==> config.mk <==
export PLATFORM = ihp-sg13g2
export DESIGN_NAME = vid_stream_out_flat
export DESIGN_NICKNAME = d
export VERILOG_FILES = /design/src/rtl/vid_pkg.sv /design/src/rtl/vid_stream_out_if.sv /design/src/rtl/vid_stream_out_timing_gen.sv /design/src/rtl/vid_stream_out.sv /design/src/flat_wrapper.sv
export SDC_FILE = /design/constraint.sdc
export NUM_CORES = 1
export LEC_CHECK = 0
export ABC_AREA = 1
export ABC_CLOCK_PERIOD_IN_PS = 2600
export BUFFER_PORTS_ARGS = -buffer_cell sg13g2_buf_4
export CAP_MARGIN = 20
export CORE_MARGIN = 20
export CORE_UTILIZATION = 60
export DETAILED_ROUTE_END_ITERATION = 8
export GPL_ROUTABILITY_DRIVEN = 0
export PLACE_DENSITY = 0.87
export SETUP_SLACK_MARGIN = 0.02
export SYNTH_ARGS = -nofsm -noshare
export SYNTH_HDL_FRONTEND = slang
export SYNTH_SLANG_ARGS = --single-unit
==> constraint.sdc <==
create_clock -name clk -period 2.6 [get_ports clk]
set_input_delay 0.26 -clock clk [delete_from_list [all_inputs] [get_ports clk]]
set_output_delay 0.26 -clock clk [all_outputs]
set_load 0.01 [all_outputs]
==> src/rtl/vid_pkg.sv <==
// Shared types and default 1024x768@60 timing for the clocked-video output path.
package vid_pkg;
   typedef enum logic [1:0] {SEEK, ARMED, RUN} vid_state_e;

   localparam int CNT_W        = 16;
   localparam int DEF_H_ACTIVE = 1024;
   localparam int DEF_H_FP     = 24;
   localparam int DEF_H_SYNC   = 136;
   localparam int DEF_H_BP     = 160;
   localparam int DEF_V_ACTIVE = 768;
   localparam int DEF_V_FP     = 3;
   localparam int DEF_V_SYNC   = 6;
   localparam int DEF_V_BP     = 29;
   localparam int DEF_BPC      = 8;
   localparam int DEF_CH       = 3;
endpackage

==> src/rtl/vid_stream_out_if.sv <==
// Pixel stream (frame-buffer reader side) and clocked-video (DAC side) bundles.
interface vid_stream_if #(parameter int W = 24);
   logic [W-1:0] in_data;
   logic         in_valid;
   logic         in_sop;
   logic         in_eop;
   logic         in_ready;

   modport master (output in_data, in_valid, in_sop, in_eop, input in_ready);
   modport slave  (input in_data, in_valid, in_sop, in_eop, output in_ready);
endinterface

interface vid_out_if import vid_pkg::*; #(parameter int W = 24);
   logic [W-1:0]     vid_data;
   logic             vid_datavalid;
   logic             vid_h_sync;
   logic             vid_v_sync;
   logic [CNT_W-1:0] vid_h;
   logic [CNT_W-1:0] vid_v;

   modport master (output vid_data, vid_datavalid, vid_h_sync, vid_v_sync, vid_h, vid_v);
   modport slave  (input vid_data, vid_datavalid, vid_h_sync, vid_v_sync, vid_h, vid_v);
endinterface

==> src/rtl/vid_stream_out_timing_gen.sv <==
// Free-running raster counters with active, sync-window, origin and last-active-pixel decode.
module vid_timing_gen import vid_pkg::*; #(
   parameter int H_ACTIVE = DEF_H_ACTIVE,
   parameter int H_FP     = DEF_H_FP,
   parameter int H_SYNC   = DEF_H_SYNC,
   parameter int H_BP     = DEF_H_BP,
   parameter int V_ACTIVE = DEF_V_ACTIVE,
   parameter int V_FP     = DEF_V_FP,
   parameter int V_SYNC   = DEF_V_SYNC,
   parameter int V_BP     = DEF_V_BP
) (
   input  logic             clk,
   input  logic             reset,
   output logic [CNT_W-1:0] h_o,
   output logic [CNT_W-1:0] v_o,
   output logic             active_o,
   output logic             hsync_o,
   output logic             vsync_o,
   output logic             origin_o,
   output logic             last_o
);
   localparam logic [CNT_W-1:0] H_LAST = CNT_W'(H_ACTIVE + H_FP + H_SYNC + H_BP - 1);
   localparam logic [CNT_W-1:0] V_LAST = CNT_W'(V_ACTIVE + V_FP + V_SYNC + V_BP - 1);
   localparam logic [CNT_W-1:0] HA     = CNT_W'(H_ACTIVE);
   localparam logic [CNT_W-1:0] VA     = CNT_W'(V_ACTIVE);
   localparam logic [CNT_W-1:0] HS_BEG = CNT_W'(H_ACTIVE + H_FP);
   localparam logic [CNT_W-1:0] HS_END = CNT_W'(H_ACTIVE + H_FP + H_SYNC);
   localparam logic [CNT_W-1:0] VS_BEG = CNT_W'(V_ACTIVE + V_FP);
   localparam logic [CNT_W-1:0] VS_END = CNT_W'(V_ACTIVE + V_FP + V_SYNC);

   logic [CNT_W-1:0] h_q, h_d, v_q, v_d;

   always_comb begin
      h_d = h_q + 1'b1;
      v_d = v_q;
      if (h_q == H_LAST) begin
         h_d = '0;
         v_d = (v_q == V_LAST) ? '0 : v_q + 1'b1;
      end
   end

   always_ff @(posedge clk) begin
      if (reset) begin
         h_q <= '0;
         v_q <= '0;
      end else begin
         h_q <= h_d;
         v_q <= v_d;
      end
   end

   assign h_o      = h_q;
   assign v_o      = v_q;
   assign active_o = (h_q < HA) && (v_q < VA);
   assign hsync_o  = (h_q >= HS_BEG) && (h_q < HS_END);
   assign vsync_o  = (v_q >= VS_BEG) && (v_q < VS_END);
   assign origin_o = (h_q == '0) && (v_q == '0);
   assign last_o   = (h_q == HA - 1'b1) && (v_q == VA - 1'b1);
endmodule

==> src/rtl/vid_stream_out.sv <==
// Clocked-video output stage: locks a sop/eop pixel stream onto free-running raster
// timing and drives syncs, datavalid and pixel data through one register stage.
module vid_stream_out import vid_pkg::*; #(
   parameter int H_ACTIVE = DEF_H_ACTIVE,
   parameter int H_FP     = DEF_H_FP,
   parameter int H_SYNC   = DEF_H_SYNC,
   parameter int H_BP     = DEF_H_BP,
   parameter int V_ACTIVE = DEF_V_ACTIVE,
   parameter int V_FP     = DEF_V_FP,
   parameter int V_SYNC   = DEF_V_SYNC,
   parameter int V_BP     = DEF_V_BP,
   parameter bit H_POL    = 1'b0,
   parameter bit V_POL    = 1'b0,
   parameter int BPC      = DEF_BPC,
   parameter int CH       = DEF_CH
) (
   input  logic        clk,
   input  logic        reset,
   vid_stream_if.slave st,
   vid_out_if.master   vo,
   input  logic        err_clr,
   output logic        underflow,
   output logic        frame_err
);
   localparam int W = BPC * CH;

   vid_state_e       state_q, state_d;
   logic [W-1:0]     hold_q, hold_d, pix_d, data_q, data_d;
   logic [CNT_W-1:0] h, v, vh_q, vv_q;
   logic             active, hsync, vsync, origin, last;
   logic             dv_q, hs_q, vs_q, uf_q, uf_d, fe_q, fe_d;
   logic             uf_set, fe_set, rdy;

   vid_timing_gen #(
      .H_ACTIVE(H_ACTIVE), .H_FP(H_FP), .H_SYNC(H_SYNC), .H_BP(H_BP),
      .V_ACTIVE(V_ACTIVE), .V_FP(V_FP), .V_SYNC(V_SYNC), .V_BP(V_BP)
   ) u_timing (
      .clk(clk), .reset(reset), .h_o(h), .v_o(v), .active_o(active),
      .hsync_o(hsync), .vsync_o(vsync), .origin_o(origin), .last_o(last)
   );

   // Origin (0,0) is never a stream slot in RUN: pixel 0 always comes from the hold register.
   always_comb begin
      state_d = state_q;
      hold_d  = hold_q;
      pix_d   = '0;
      uf_set  = 1'b0;
      fe_set  = 1'b0;
      rdy     = 1'b0;
      case (state_q)
         SEEK: begin
            rdy = 1'b1;
            if (st.in_valid && st.in_sop) begin
               hold_d  = st.in_data;
               state_d = ARMED;
            end
         end
         ARMED: begin
            if (origin) begin
               pix_d   = hold_q;
               state_d = RUN;
            end
         end
         RUN: begin
            if (active && !origin) begin
               rdy = 1'b1;
               if (!st.in_valid) begin
                  uf_set  = 1'b1;
                  state_d = SEEK;
               end else if (st.in_sop) begin
                  fe_set  = 1'b1;
                  hold_d  = st.in_data;
                  state_d = ARMED;
               end else begin
                  pix_d  = st.in_data;
                  fe_set = (st.in_eop != last);
                  if (st.in_eop || last) state_d = SEEK;
               end
            end
         end
         default: state_d = SEEK;
      endcase
      if (reset) rdy = 1'b0;
   end

   assign uf_d   = uf_set | (uf_q & ~err_clr);
   assign fe_d   = fe_set | (fe_q & ~err_clr);
   assign data_d = active ? pix_d : '0;

   always_ff @(posedge clk) begin
      if (reset) begin
         state_q <= SEEK;
         hold_q  <= '0;
         data_q  <= '0;
         dv_q    <= 1'b0;
         hs_q    <= ~H_POL;
         vs_q    <= ~V_POL;
         vh_q    <= '0;
         vv_q    <= '0;
         uf_q    <= 1'b0;
         fe_q    <= 1'b0;
      end else begin
         state_q <= state_d;
         hold_q  <= hold_d;
         data_q  <= data_d;
         dv_q    <= active;
         hs_q    <= hsync ? H_POL : ~H_POL;
         vs_q    <= vsync ? V_POL : ~V_POL;
         vh_q    <= h;
         vv_q    <= v;
         uf_q    <= uf_d;
         fe_q    <= fe_d;
      end
   end

   assign st.in_ready      = rdy;
   assign vo.vid_data      = data_q;
   assign vo.vid_datavalid = dv_q;
   assign vo.vid_h_sync    = hs_q;
   assign vo.vid_v_sync    = vs_q;
   assign vo.vid_h         = vh_q;
   assign vo.vid_v         = vv_q;
   assign underflow        = uf_q;
   assign frame_err        = fe_q;
endmodule

==> src/flat_wrapper.sv <==
// flat-port wrapper written by rule: the top's interface ports become plain ports
module vid_stream_out_flat import vid_pkg::*;
#(
   parameter int H_ACTIVE = DEF_H_ACTIVE,
   parameter int H_FP     = DEF_H_FP,
   parameter int H_SYNC   = DEF_H_SYNC,
   parameter int H_BP     = DEF_H_BP,
   parameter int V_ACTIVE = DEF_V_ACTIVE,
   parameter int V_FP     = DEF_V_FP,
   parameter int V_SYNC   = DEF_V_SYNC,
   parameter int V_BP     = DEF_V_BP,
   parameter bit H_POL    = 1'b0,
   parameter bit V_POL    = 1'b0,
   parameter int BPC      = DEF_BPC,
   parameter int CH       = DEF_CH
)
  (clk, reset, err_clr, underflow, frame_err, st_in_data, st_in_valid, st_in_sop, st_in_eop, st_in_ready, vo_vid_data, vo_vid_datavalid, vo_vid_h_sync, vo_vid_v_sync, vo_vid_h, vo_vid_v);
  vid_stream_if #(.W((24))) st_i ();
  vid_out_if #(.W((24))) vo_i ();
  input  logic clk;
  input  logic reset;
  input  logic err_clr;
  output logic underflow;
  output logic frame_err;
  input wire logic [$bits(st_i.in_data)-1:0] st_in_data;
  input wire logic [$bits(st_i.in_valid)-1:0] st_in_valid;
  input wire logic [$bits(st_i.in_sop)-1:0] st_in_sop;
  input wire logic [$bits(st_i.in_eop)-1:0] st_in_eop;
  output wire logic [$bits(st_i.in_ready)-1:0] st_in_ready;
  output wire logic [$bits(vo_i.vid_data)-1:0] vo_vid_data;
  output wire logic [$bits(vo_i.vid_datavalid)-1:0] vo_vid_datavalid;
  output wire logic [$bits(vo_i.vid_h_sync)-1:0] vo_vid_h_sync;
  output wire logic [$bits(vo_i.vid_v_sync)-1:0] vo_vid_v_sync;
  output wire logic [$bits(vo_i.vid_h)-1:0] vo_vid_h;
  output wire logic [$bits(vo_i.vid_v)-1:0] vo_vid_v;
  assign st_i.in_data = st_in_data;
  assign st_i.in_valid = st_in_valid;
  assign st_i.in_sop = st_in_sop;
  assign st_i.in_eop = st_in_eop;
  assign st_in_ready = st_i.in_ready;
  assign vo_vid_data = vo_i.vid_data;
  assign vo_vid_datavalid = vo_i.vid_datavalid;
  assign vo_vid_h_sync = vo_i.vid_h_sync;
  assign vo_vid_v_sync = vo_i.vid_v_sync;
  assign vo_vid_h = vo_i.vid_h;
  assign vo_vid_v = vo_i.vid_v;
  vid_stream_out #(.H_ACTIVE(H_ACTIVE), .H_FP(H_FP), .H_SYNC(H_SYNC), .H_BP(H_BP), .V_ACTIVE(V_ACTIVE), .V_FP(V_FP), .V_SYNC(V_SYNC), .V_BP(V_BP), .H_POL(H_POL), .V_POL(V_POL), .BPC(BPC), .CH(CH)) u_core (.clk(clk), .reset(reset), .st(st_i), .vo(vo_i), .err_clr(err_clr), .underflow(underflow), .frame_err(frame_err));
endmodule
---- Word level (Yosys, flattened, before mapping) ----
Index checks and enable logic that the tools add are counted.
word-level totals
  bits in registers ....................... 119
  word-level logic and storage cells ...... 86
  input port bits ......................... 30
  output and inout port bits .............. 62
operators by class
  bitwise gates (word level) .............. 6
  equal/unequal tests ..................... 13
  reductions and logical operators ........ 17
  $lt $le $gt $ge ......................... 6
  muxes and demuxes ....................... 30
  add/subtract/negate cells ............... 2
operators by type and width
  cell                                                                     count
  24-bit 2-to-1 mux                                                        8
  24-bit one-hot mux with 2 select lines                                   2
  16-bit by 10-bit equality test with 1-bit output, second input constant  3
  16-bit by 1-bit adder with 16-bit output, second input constant          2
  16-bit logical NOT                                                       2
  16-bit by 10-bit < comparator with 1-bit output, second input constant   2
  16-bit by 11-bit < comparator with 1-bit output, second input constant   2
  16-bit by 11-bit equality test with 1-bit output, second input constant  1
  16-bit by 10-bit >= comparator with 1-bit output, second input constant  1
  16-bit by 11-bit >= comparator with 1-bit output, second input constant  1
  16-bit 2-to-1 mux                                                        1
  2-bit 2-to-1 mux                                                         6
  1-bit 2-to-1 mux                                                         11
  1-bit logical AND                                                        7
  2-bit by 1-bit inequality test with 1-bit output, second input constant  3
  2-bit one-hot mux with 3 select lines                                    1
  5-bit AND reduction                                                      1
  2-bit inequality test, second input constant                             2
  4-bit by 3-bit inequality test with 1-bit output, second input constant  1
  4-bit AND reduction                                                      1
  2-bit OR reduction                                                       2
  1-bit AND                                                                2
  2-bit by 1-bit equality test with 1-bit output, second input constant    1
  2-bit equality test, second input constant                               1
  other kinds (8)                                                          10

---- Depth between registers and ports, before layout ----
Gate-level depths: netlist of the first run.
  word-level depth ........................ 8
  mapped depth ............................ 13
  mapped depth without buffers ............ 12

---- Cells and area by module ----
A second synthesis of the first run with hierarchy kept.
second synthesis, totals
  cells, all modules ...................... 578
  area total of the unflattened synthesis .. 9759.6 sq um
by module, submodules not included
  module          instances  sequential area each (sq um)  cells each  area each (sq um)
  vid_stream_out  1          4262.0                        353         6628.0
  vid_timing_gen  1          1567.6                        225         3131.7

---- Worst setup path before layout of the first run ----
No wires, ideal clock.
  kind .................................... reg-to-reg
  start point ............................. reg u_core.u_timing.v_q[1], in the netlist u_core.u_timing.v_o[1]
  end point ............................... reg u_core.u_timing.v_q[15], in the netlist u_core.u_timing.v_o[15]
  data arrival time ....................... 1200 ps
  slack ................................... 1280 ps
  clock period less this slack ............ 1320 ps
  setup time .............................. 120 ps
  stages on the path, launching flop included .. 10
  cell sequence ........................... dfrbpq_1 nand2_2 nor2_1 nand2_1 nor3_2 nand4_1 nor3_2 nand3_1 nand2_1 nor2b_2
on the way
  cells in the longest elaborated chain, start to end .. 2
  elaborated cells between the ends (all ways) .. 3
  classes of those cells .................. add/sub (1); eq/ne (1); mux (1)
ends and longest elaborated chain
  item                                                                                                          line                             text
  start, declared                                                                                               vid_stream_out_timing_gen.sv:31  logic [CNT_W-1:0] h_q, h_d, v_q, v_d;
  start signal, assigned                                                                                        vid_stream_out_timing_gen.sv:48  v_q <= v_d;
  16-bit by 1-bit adder with 16-bit output or 16-bit by 10-bit equality test with 1-bit output (tied branches)  vid_stream_out_timing_gen.sv:38  v_d = (v_q == V_LAST) ? '0 : v_q + 1'b1;
  16-bit 2-to-1 mux (*)                                                                                         vid_stream_out_timing_gen.sv:38
Mark *: on every way between the ends. The rest lies on a longest branch, timed or not.
A chain may end at the register's enable or synchronous reset.

---- Final worst setup path of the first run ----
  start point ............................. reg u_core.u_timing.v_q[13], in the netlist u_core.u_timing.v_o[13]
  end point ............................... out st_in_ready
on the way
  cells in the longest elaborated chain, start to end .. 7
  elaborated cells between the ends (all ways) .. 9
  classes of those cells .................. order compare (1); mux (3); reduce/logical (5)
ends and longest elaborated chain
  item                                                                                                     line                  text
  parallel branches: the longest is 3 deep, another holds 16-bit by 10-bit < comparator with 1-bit output  n/a
  1-bit logical AND (*)                                                                                    vid_stream_out.sv:65  if (active && !origin) begin
  1-bit 2-to-1 mux (*)                                                                                     vid_stream_out.sv:65
  1-bit one-hot mux with 2 select lines (*)                                                                vid_stream_out.sv:50  case (state_q)
  1-bit 2-to-1 mux (*)                                                                                     vid_stream_out.sv:83  if (reset) rdy = 1'b0;
  end, declared                                                                                            flat_wrapper.sv:29    output wire logic [$bits(st_i.in_ready)-1:0] st_in_ready;
Every way passes the cells marked *.

==> summary.md, run 1 <==
| Metric | Value |
|---|---|
| Fmax | `503 MHz` |
| Vias in the first global route | `~4,300` |
| Slowest stage delay, CP | `between 200 and 250 ps` |
| Cell Chain, Critical Path | `inv_1 -> nand4_1 -> nor2_1 -> nand3_1 -> nor2_1 -> nand3_1 -> a21oi_1 -> buf_4` |
| Warnings, synthesis | `1` |
| Nets | `just over 800` |
| Power per standard cell area | `339 mW/mm²` |
| CTS buffer count | `between 40 and 50` |
| CTS Buffer Depth | `3` |
| Die Wd | `~160 µm` |
| DR WL/cell | `22.4 µm` |
| Final setup violation count | `0` |
| Post-CTS resize count | `0` |
| Rel. slew slack | `88.4%` |
| Drt via density | `5.37` |
| Tapcell count | `0` |
| Share of layout cells above drive strength 1 | `19.7%` |
| Syn Inst Count | `approximately 530` |
| Max-Cap Viols | `0` |
| Syn avg cell area | `17.4 µm²` |
| Dominant synthesized flop cell | `dfrbpq_1` |
| Sum Neg Setup Slack | `0 ps` |
| Dpl hpwl | `13,200 µm` |
| Gate power share | `3.9%` |
| Max-slew violation count | `0` |
| Worst Path Arrival | `around 1700 ps` |
| Clock Latency Late Sink | `between 400 and 500 ps` |
| Slowest CP cell | `nand4_1` |
| Clk network pwr share | `between 30% and 40%` |
| Post-Syn Area | `slightly above 0.009 mm²` |
| Worst Path Max Fanout | `4` |
| WL final | `around 18,000 µm` |
| Post-synth cell types | `27` |
| Final worst path period share | `about 76%` |
| Global-route wire length before repair | `~28,000 µm` |
| Metal4 wire length | `around 960 µm` |
| Worst-Margin Slew | `290 ps` |
| RSZ-0062 raised after global routing | `no` |
| Worst-path clk slew | `about 30 ps` |
| Routed Antenna Nets | `0` |
| Pin count of the biggest net entering global routing | `17` |
| Critical Path RT | `2340 ps` |
| Switching Share | `16.0%` |
| IO Pins | `92` |
| Int Pwr | `3500 µW` |
| Min-delay worst type | `in2reg` |
| Critical path class | `reg2out` |
| Most frequent cells in the layout | `124 x buf_4, 119 x dfrbpq_1, 119 x tiehi` |
| CP Launch Type | `flop` |
| DRC | `0` |
| Seq pwr share | `60.8%` |
| Min Clock Period, post-route | `around 2000 ps` |
| Global Route Usage Sum | `9.33%` |
| H-Tree Depth | `5` |
| Sw Pwr | `665 µW` |
| Die height | `around 160 µm` |
| Initial Utilization | `between 60 and 70%` |
| Metal3 WL | `7110 µm` |
| Flops & latches, synth | `119` |
| Failing checks | `max-fanout violations` |
| WL Metal2 | `9920 µm` |
| Antenna violations before repair | `0` |
| Area Overhead vs Synth | `34.1%` |
| Clk sinks | `119` |
| TritonCTS clock tree | `built` |
| DR vias | `4,312` |
| Core Region | `approximately 0.014 mm²` |
| Port bufs | `a little over 90` |
| Setup Skew | `a little under 10 ps` |
| Leakage | `between 0.2 and 0.25 µW` |
| Maximum vdd drop | `6.59 mV` |
| Post-synthesis sequential area ratio | `between 60% and 70%` |
| N_diodes | `0` |
| 1st-iter DRT viols | `283` |
| Final hold viol count | `0` |
| Root buffer cell | `buf_4` |
| GRT Residual Overflow | `0` |
| Setup bufs post-CTS | `0` |
| Util after Layout | `85.2%` |
| CTS Hold Buffers Added | `0` |
| Commonest non-fill, non-tap cell in the layout | `buf_4` |
| Crit end category | `output pin` |
| Drt first pass iters | `4` |
| # rows | `31` |
| Status | `finished with violations` |
| Die ar. | `around 0.027 mm²` |
| Max-fanout violation count | `1` |
## routing by layer
layer / part of all wire (%) / GRT usage (%)
Metal2: 55 / 25.5
Metal4: 5.3 / 0.155
Metal5: 0.089 / 0
Metal3: 39 / 13.1
## power by group through the flow
stage,Clock [µW],Combinational [µW],Sequential [µW]
3_5_place_dp,0,152,2560
4_1_cts,1490,156,2530
5_1_grt,1580,180,2530
3_3_place_gp,0,144,2560
2_1_floorplan,0,90.7,2550
6_report,1470,161,2530
## per-stage QoR
| stage | instances | total power, µW | hold WS, ps | area (µm²) | setup WS (ps) |
|---|---|---|---|---|---|
| 6_report | 803 | 4160 | 40.4 | 12300 | 613 |
| 5_1_grt | 803 | 4300 | 1.32 | 12300 | 502 |
| 4_1_cts | 803 | 4170 | 19.8 | 12300 | 614 |
| 3_5_place_dp | 745 | 2710 | 282 | 11400 | 835 |
| 3_3_place_gp | 745 | 2700 | 275 | 11400 | 977 |
| 2_1_floorplan | 645 | 2640 | 267 | 10000 | 1280 |
## logic make-up (layout without fill, tap and decap cells)
kind of cell / count (synthesis) / in the layout / synth area share (%)
flops: 119 / 119 / 63.7
simple gates: 218 / 218 / 20.0
other cells: 1 / 119 / 0.0794
xor+xnor: 1 / 1 / 0.159
compound gates: 90 / 90 / 9.45
buf+inv: 98 / 256 / 6.55
## worst paths after layout
path / cells past startpoint / startpoint / slack (ps) / end
max: 8 / u_core.u_timing.v_o[13]$_SDFFE_PP0P_ / 610 / st_in_ready
min: 3 / st_in_data[8] / 40 / u_core.vo.vid_data[8]$_SDFF_PP0_
max reg2reg: 11 / u_core.u_timing.v_o[13]$_SDFFE_PP0P_ / 750 / u_core.vo.vid_data[11]$_SDFF_PP0_
min reg2reg: 2 / u_core.hold_q[19]$_SDFFE_PP0P_ / 290 / u_core.hold_q[19]$_SDFFE_PP0P_
## flip-flops by register name (all words and copies together), names as in the netlist
name / flops
u_core.underflow: 1
u_core.frame_err: 1
u_core.state_q: 2
u_core.vo.vid_data: 24
u_core.vo.vid_v: 16
u_core.u_timing.v_o: 16
u_core.vo.vid_h: 16
u_core.vo.vid_datavalid: 1
u_core.hold_q: 24
u_core.u_timing.h_o: 16
u_core.vo.vid_h_sync: 1
u_core.vo.vid_v_sync: 1
## worst max-delay path, delay by kind of cell, from the launching register on
family / cells / cell delay, ps
AOI/OAI and AO/OA: 1 / 140
DFF: 1 / 200
buffers and inverters: 2 / 200
and+or+nand+nor: 5 / 750
## Yosys cell counts, types with 3 or more instances
master,n,area share (%)
dfrbpq_1,119,64
nor2_1,98,7.8
inv_1,76,4.5
a21oi_1,36,3.6
nand2_1,32,2.5
nor3_1,32,3.2
o21ai_1,29,2.9
a22oi_1,24,2.8
buf_1,13,1.0
nand3_1,11,1.1
nand4_1,9,1.1
nor2_2,7,0.83
nor2b_1,7,0.69
buf_2,6,0.60
nand2_2,4,0.48
nand2b_1,4,0.40
nor3_2,4,0.71
nor4_1,3,0.36
## cell type report
type,count,area [µm²]
sequential,119,5830
multi-input combinational,309,2710
fill,492,2130
timing repair buffer,121,1540
tie,119,864
clock buffer,49,856
inverter,77,421
clock inverter,9,49.0
Note: power is estimated with default switching activity, not from simulation.
==> inputs of run 2 (changes only) <==
ABC_CLOCK_PERIOD_IN_PS = 2000   (was 2600)
CORE_UTILIZATION = 55   (was 60)
PLACE_DENSITY = 0.81   (was 0.87)
clock period = 2 ns   (was 2.6 ns; I/O delays follow)
==> run 2 against run 1 <==
Compared with the run above: the run still ends with max-fanout violations unresolved; wire length decreased by 1.5%; setup slack got worse by 460 ps; final cell count increased by 3.5%; die area increased by 6.8%; clock skew increased by 4.1 ps; via count increased by 1.2%; clock-buffer cell count unchanged; sequential share of layout area decreased by 1.6 points; register-to-register slack got worse by 500 ps; first-iteration DRC count decreased by 26%; clock power increased by 29%; sequential cell count unchanged.
==> summary.md, run 2 (synthesis gave the netlist of run 1 again) <==
| Metric | Value |
|---|---|
| Status | `finished with violations` |
| Failing checks | `max-fanout violations` |
| Final worst path period share | `around 92%` |
| Power per standard cell area | `427 mW/mm² (+26%)` |
| Clock Latency Late Sink | `430 ps (about the same)` |
| Slowest stage delay, CP | `200 ps (about the same)` |
| Critical Path RT | `1800 ps (-540 ps)` |
| Clk network pwr share | `34.9% (-0.4 points)` |
| Global Route Usage Sum | `8.53% (-0.80 points)` |
| Post-route cell area | `0.0127 mm² (+3.5%)` |
| WL final | `17,700 µm (-1.5%)` |
| Die Wd | `169 µm (+3.4%)` |
| # fillers | `639 (+30%)` |
| Sum Neg Setup Slack | `0 ps (unchanged)` |
| Share of layout cells above drive strength 1 | `19.5% (-0.18 points)` |
| Rel. slew slack | `87.0% (-1.4 points)` |
| DRC | `0 (unchanged)` |
| CTS Buffer Depth | `3 (unchanged)` |
| Final setup violation count | `0 (unchanged)` |
| Root buffer cell | `buf_4` |
| Min-delay worst type | `in2reg` |
| DP Cell Count | `745 (unchanged)` |
| Worst Path Arrival | `1640 ps (-90 ps)` |
| Pin count of the biggest net entering global routing | `17 (unchanged)` |
| DR WL/cell | `21.3 µm (-4.8%)` |
| Area Overhead vs Synth | `38.8%` |
| IO Pins | `92 (unchanged)` |
| Min Clock Period, post-route | `around 1800 ps` |
| Drt via density | `5.25 (-2.2%)` |
| TritonCTS clock tree | `built` |
| # rows | `33 (+6.5%)` |
| Vias in the first global route | `4,376 (+1.4%)` |
| Worst-path clk slew | `40 ps (about the same)` |
| Max-slew violation count | `0 (unchanged)` |
| Clk sinks | `119 (unchanged)` |
| Port bufs | `91 (unchanged)` |
| WL Metal2 | `10,100 µm (+1.6%)` |
| CP Launch Type | `flop` |
| RSZ-0062 raised after global routing | `no` |
| Metal4 wire length | `686 µm (-29%)` |
| Crit path buf inv count | `3 (+1)` |
| Most frequent cells in the layout | `124 x buf_4, 119 x dfrbpq_1, 119 x tiehi` |
| Setup Skew | `13.9 ps (+4.15 ps)` |
| Critical path class | `reg2out` |
| 1st-iter DRT viols | `210 (-26%)` |
| Core Region | `0.0160 mm² (+11%)` |
| Die ar. | `0.0285 mm² (+6.8%)` |
| Seq pwr share | `60.7% (about the same)` |
| Max-Cap Viols | `0 (unchanged)` |
| Leakage | `0.304 µW (+33%)` |
| Non-Filler Instances | `831 (+3.5%)` |
| Worst-Margin Slew | `325 ps (+34.9 ps)` |
| Worst Path Max Fanout | `3 (-1)` |
| Placed inst area | `0.0114 mm² (about the same)` |
| Sw Pwr | `850 µW (+28%)` |
| Gate power share | `4.4% (+0.5 points)` |
| Crit end category | `output pin` |
| Metal3 WL | `6970 µm (-1.8%)` |
| Max-fanout violation count | `1 (unchanged)` |
| Drt first pass iters | `5 (+1)` |
| Final hold viol count | `0 (unchanged)` |
| CTS buffer count | `49 (unchanged)` |
| Cell family with most CP delay | `simple AND/OR/NAND/NOR gates` |
| Maximum vdd drop | `4.46 mV (-32%)` |
| Dpl hpwl | `13,000 µm (-1.9%)` |
| Initial Utilization | `57.0% (-6.5 points)` |
| Int Pwr | `4570 µW (+31%)` |
| Slowest CP cell | `dfrbpq_1` |
| Worst hold slack | `22.7 ps (-17.6 ps)` |
| Switching Share | `15.7% (-0.32 points)` |
| Die height | `169 µm (+3.4%)` |
| N_diodes | `0 (unchanged)` |
| Antenna violations before repair | `0 (unchanged)` |
| H-Tree Depth | `5 (unchanged)` |
| DR vias | `4,365 (+1.2%)` |
| Fmax | `543 MHz` |
| Most Frequent Cell on Critical Path | `nand3_1` |
| Cell Chain, Critical Path | `inv_1 -> nand4_1 -> buf_2 -> nor2_2 -> nand3_1 -> nor2_1 -> nand3_1 -> a21oi_1 -> buf_4` |
| GRT Residual Overflow | `0 (unchanged)` |
| Global-route wire length before repair | `27,900 µm (-1.8%)` |
| Commonest non-fill, non-tap cell in the layout | `buf_4` |
| Tapcell count | `0 (unchanged)` |
| Routed Antenna Nets | `0 (unchanged)` |
| Nets | `854 (+3.4%)` |
run 2: worst paths after layout:
| path | depth (start not counted) | start | slack, ps | to |
|---|---|---|---|---|
| min reg2reg | 2 | u_core.hold_q[19]$_SDFFE_PP0P_ | 290 | u_core.hold_q[19]$_SDFFE_PP0P_ |
| max reg2reg | 14 | u_core.u_timing.h_o[6]$_SDFF_PP0_ | 250 | u_core.hold_q[8]$_SDFFE_PP0P_ |
| max | 9 | u_core.u_timing.v_o[14]$_SDFFE_PP0P_ | 160 | st_in_ready |
| min | 3 | st_in_data[11] | 20 | u_core.vo.vid_data[11]$_SDFF_PP0_ |
run 2: what timing repair did:
action	4_1_cts	5_1_grt
setup buffers	0	4
endpoints found under the hold margin	41	1
endpoints found under the setup margin	0	1
gates resized for setup	0	1
hold buffers	23	1
run 2: final cells by class:
| class | count | area [µm²] | share of cell area, % |
|---|---|---|---|
| clock buffer | 49 | 856 | 6.74 |
| sequential | 119 | 5830 | 45.9 |
| tie | 119 | 864 | 6.80 |
| inverter | 77 | 421 | 3.31 |
| clock inverter | 9 | 49.0 | 0.386 |
| timing repair buffer | 149 | 1970 | 15.5 |
| multi-input combinational | 309 | 2710 | 21.4 |
run 2: power by group through the flow:
stage / combinational [µW] / clock [µW] / sequential, µW
finish: 238 / 1890 / 3290
global route: 264 / 2040 / 3290
CTS: 229 / 1920 / 3290
detailed placement: 197 / 0 / 3320
global placement: 189 / 0 / 3320
floorplan: 118 / 0 / 3320
run 2: metal layers:
layer / part of all wire (%) / track usage (%)
Metal5: 0 / 0
Metal4: 3.9 / 0
Metal3: 39 / 12.1
Metal2: 57 / 23.4
run 2: worst register-to-register path, delay by kind of cell (launching register included):
kind	cells	stage delay, ps
and+or+nand+nor	9	850
buffers and inverters	3	370
DFF	1	190
AOI/OAI and AO/OA	2	190
run 2: stage by stage:
stage / total power (µW) / setup WS, ps / util (%)
after floorplan: 3440 / 680 / -
after global placement: 3510 / 391 / 70.8
after detailed placement: 3520 / 264 / 70.8
after CTS: 5430 / 67.3 / 78.8
after global routing: 5600 / 62.6 / 79.1
final: 5420 / 158 / 79.1
==> inputs of run 3 (changes only) <==
ABC_AREA = unset   (was 1)
CORE_UTILIZATION = 56   (was 55)
PLACE_DENSITY = 0.82   (was 0.81)
==> run 3 against run 2 <==
Compared with the run above: the run still ends with max-fanout violations unresolved; maximum frequency is 3.0% lower; global-route usage up 0.11 points; register-to-register slack worse by 60 ps; synthesized area increased by 4.3%; critical path type unchanged; largest cell class unchanged.
==> summary.md, run 3 <==
| Metric | Value |
|---|---|
| Drt via density | `5.42 (+3.2%)` |
| Placed inst area | `0.0115 mm² (+1.3%)` |
| Worst-case reg-to-reg path depth | `9 (-5)` |
| Rel. slew slack | `84.6% (-2.5 points)` |
| # fillers | `602 (-5.8%)` |
| Post-synthesis sequential area ratio | `61.1% (-2.6 points)` |
| Commonest non-fill, non-tap cell in the layout | `buf_4` |
| Max-Cap Viols | `0 (unchanged)` |
| Power per standard cell area | `427 mW/mm² (-0.10%)` |
| Initial Utilization | `58.8% (+1.8 points)` |
| Nets | `816 (-4.4%)` |
| Warnings, synthesis | `1 (unchanged)` |
| # rows | `33 (unchanged)` |
| DR WL/cell | `23.2 µm (+8.8%)` |
| H-Tree Depth | `5 (unchanged)` |
| Synth cell count leaders | `119 x dfrbpq_1, 69 x nor2_1, 64 x nand2_1` |
| Die Wd | `171 µm (+0.93%)` |
| Area Overhead vs Synth | `35.2%` |
| CTS Buffer Depth | `3 (unchanged)` |
| Seq pwr share | `60.1% (-0.6 points)` |
| WL final | `18,400 µm (+3.8%)` |
| IO Pins | `92 (unchanged)` |
| DR vias | `4,297 (-1.6%)` |
| Share of layout cells above drive strength 1 | `19.4% (-0.075 points)` |
| Hold_sp | `st_in_valid` |
| Fmax | `527 MHz (-3.0%)` |
| R2R setup slack | `190 ps (-60 ps)` |
| Clock Latency Late Sink | `420 ps (about the same)` |
| Vias in the first global route | `4,354 (-0.50%)` |
| CTS buffer count | `49 (unchanged)` |
| N_diodes | `0 (unchanged)` |
| Sw Pwr | `902 µW (+6.1%)` |
| Int Pwr | `4600 µW (+0.60%)` |
| Min Clock Period, post-route | `1900 ps (+56.0 ps)` |
| Synth area leaders | `dfrbpq_1 61%, nor2_1 5.2%, nand2_1 4.9%` |
| Port bufs | `91 (unchanged)` |
| Max-fanout violation count | `1 (unchanged)` |
| Worst Path Arrival | `1700 ps (+60 ps)` |
| Setup Skew | `11.5 ps (-2.44 ps)` |
| CP Launch Type | `flop` |
| Status | `finished with violations` |
| Critical Path RT | `1800 ps (about the same)` |
| Non-Filler Instances | `793 (-4.6%)` |
| Reg2reg end | `u_core.vo.vid_data[10]$_SDFF_PP0_` |
| Tapcell count | `0 (unchanged)` |
| Root buffer cell | `buf_4` |
| Maximum vdd drop | `6.66 mV (+49%)` |
| Dominant synthesized flop cell | `dfrbpq_1` |
| TritonCTS clock tree | `built` |
| Critical path class | `reg2out` |
| Final setup violation count | `0 (unchanged)` |
| Global Route Usage Sum | `8.64% (+0.11 points)` |
| Min-delay worst type | `in2reg` |
| Storage cell area | `0.00583 mm² (unchanged)` |
| Final worst path period share | `94.9% (+2.8 points)` |
| Sum Neg Setup Slack | `0 ps (unchanged)` |
| Die ar. | `0.0291 mm² (+1.9%)` |
| Routed Antenna Nets | `0 (unchanged)` |
| Leakage | `0.310 µW (+2.2%)` |
| Global-route wire length before repair | `28,800 µm (+3.3%)` |
| GRT Residual Overflow | `0 (unchanged)` |
| Drt first pass iters | `4 (-1)` |
| Clk network pwr share | `34.8% (about the same)` |
| Post-Syn Area | `0.00954 mm² (+4.3%)` |
| Die height | `171 µm (+0.93%)` |
| Yosys top cell area share | `61.1% (-2.6 points)` |
| DRC | `0 (unchanged)` |
| RSZ-0062 raised after global routing | `no` |
| Clk sinks | `119 (unchanged)` |
| Gate power share | `5.1% (+0.7 points)` |
| Worst-path clk slew | `30 ps (about the same)` |
| Multi-input logic area | `0.00326 mm² (+20%)` |
| Pin count of the biggest net entering global routing | `17 (unchanged)` |
| 1st-iter DRT viols | `206 (-1.9%)` |
| Syn avg cell area | `18.8 µm² (+8.2%)` |
| Most frequent cells in the layout | `124 x buf_4, 119 x dfrbpq_1, 119 x tiehi` |
| Flops & latches, synth | `119 (unchanged)` |
| Antenna violations before repair | `0 (unchanged)` |
| Post-route cell area | `0.0129 mm² (+1.6%)` |
| Max-slew violation count | `0 (unchanged)` |
| Min-Delay Endpoint | `u_core.underflow$_SDFF_PP0_` |
| Synth area leader | `dfrbpq_1` |
| Crit end category | `output pin` |
| Core Region | `0.0162 mm² (+1.1%)` |
| Syn Inst Count | `508 (-3.6%)` |
| Post-synth cell types | `32 (+19%)` |
| Worst Path Max Fanout | `7 (+4)` |
| Reg2reg start | `u_core.u_timing.v_o[0]$_SDFFE_PP0P_` |
| Switching Share | `16.4% (+0.72 points)` |
| Top-count cell post-synth | `dfrbpq_1` |
| Worst-Margin Slew | `387 ps (+61.9 ps)` |
| Worst Hold Depth | `3 (unchanged)` |
| Final hold viol count | `0 (unchanged)` |
| DP Cell Count | `705 (-5.4%)` |
| Failing checks | `max-fanout violations` |
| Dpl hpwl | `12,800 µm (-1.1%)` |
==> run 3: cell types whose count changed after synthesis, moves of 9 or more <==
cell,change
nor3_1,-21
xnor2_1,+11
buf_2,+9
inv_1,-70
nand2_1,+32
xor2_1,+18
o21ai_1,-25
nor2b_1,+28
nor2_1,-29
==> run 3: area by class of cell <==
cell class,count,area share [%]
clock buffers,49,6.64
multi-input cells,337,25.3
tie cells,119,6.70
repair buffers,154,15.6
flip-flops and latches,119,45.2
inverters,6,0.253
clock inverters,9,0.380
==> run 3: per-layer routing <==
| metal | part of all wire, % | global-route usage (%) | routed length [µm] | vias up |
|---|---|---|---|---|
| Metal1 | - | - | - | 2233 |
| Metal5 | 0 | 0 | 0 | - |
| Metal3 | 41 | 12.5 | 7570 | 128 |
| Metal2 | 55 | 22.8 | 10000 | 1936 |
| Metal4 | 4.3 | 0.490 | 800 | 0 |
==> run 3: power groups by stage <==
stage	combinational (µW)	sequential (µW)	clock, µW
3_5_place_dp	229	3340	0
5_1_grt	310	3310	2070
6_report	281	3310	1910
2_1_floorplan	153	3330	0
4_1_cts	263	3300	1920
3_3_place_gp	220	3330	0
==> run 3: how the worst max path moves through the flow <==
stage,from,end,slack (ps),cells past startpoint
6_report,u_core.u_timing.v_o[0]$_SDFFE_PP0P_,st_in_ready,100,8
2_1_floorplan,u_core.u_timing.v_o[10]$_SDFFE_PP0P_,u_core.vo.vid_data[0]$_SDFF_PP0_,630,8
3_3_place_gp,u_core.u_timing.h_o[4]$_SDFF_PP0_,u_core.vo.vid_data[22]$_SDFF_PP0_,210,8
4_1_cts,u_core.u_timing.h_o[4]$_SDFF_PP0_,st_in_ready,60,7
5_1_grt,u_core.u_timing.v_o[0]$_SDFFE_PP0P_,st_in_ready,3,8
3_5_place_dp,u_core.u_timing.h_o[4]$_SDFF_PP0_,u_core.vo.vid_data[15]$_SDFF_PP0_,120,8
==> run 3: kinds of logic after synthesis <==
group / after synthesis / share of synthesized area (%)
AND/OR/NAND/NOR: 242 / 22.2
flip-flops: 119 / 61.1
buffers and inverters: 51 / 5.02
XOR/XNOR: 30 / 4.56
AO/OA/AOI/OAI: 65 / 7.01
other: 1 / 0.0761
==> run 3: repair_timing <==
action                                  4_1_cts  5_1_grt
setup buffers                                 0        5
endpoints found under the setup margin        0        9
hold buffers                                 25        0
hold endpoints to repair                     48        0
gates resized for setup                       0        6
==> run 3: critical path: stages (launching register included) <==
cell      delay (ps)
dfrbpq_1         230
nor4_1           230
nand4_1          200
buf_1            130
nor3_2           140
nor2_1            90
nor2b_1          100
nor3_2            60
buf_4             90
==> run 3: through the flow <==
step           hold slack, ps  total power (µW)  worst slack [ps]  util (%)
6_report                 35.7              5500               102      79.5
5_1_grt                  15.9              5680              3.06      79.5
4_1_cts                  29.5              5490              56.1      79.0
3_5_place_dp              292              3570               121      70.9
3_3_place_gp              287              3560               206      70.9
2_1_floorplan             278              3480               626         -
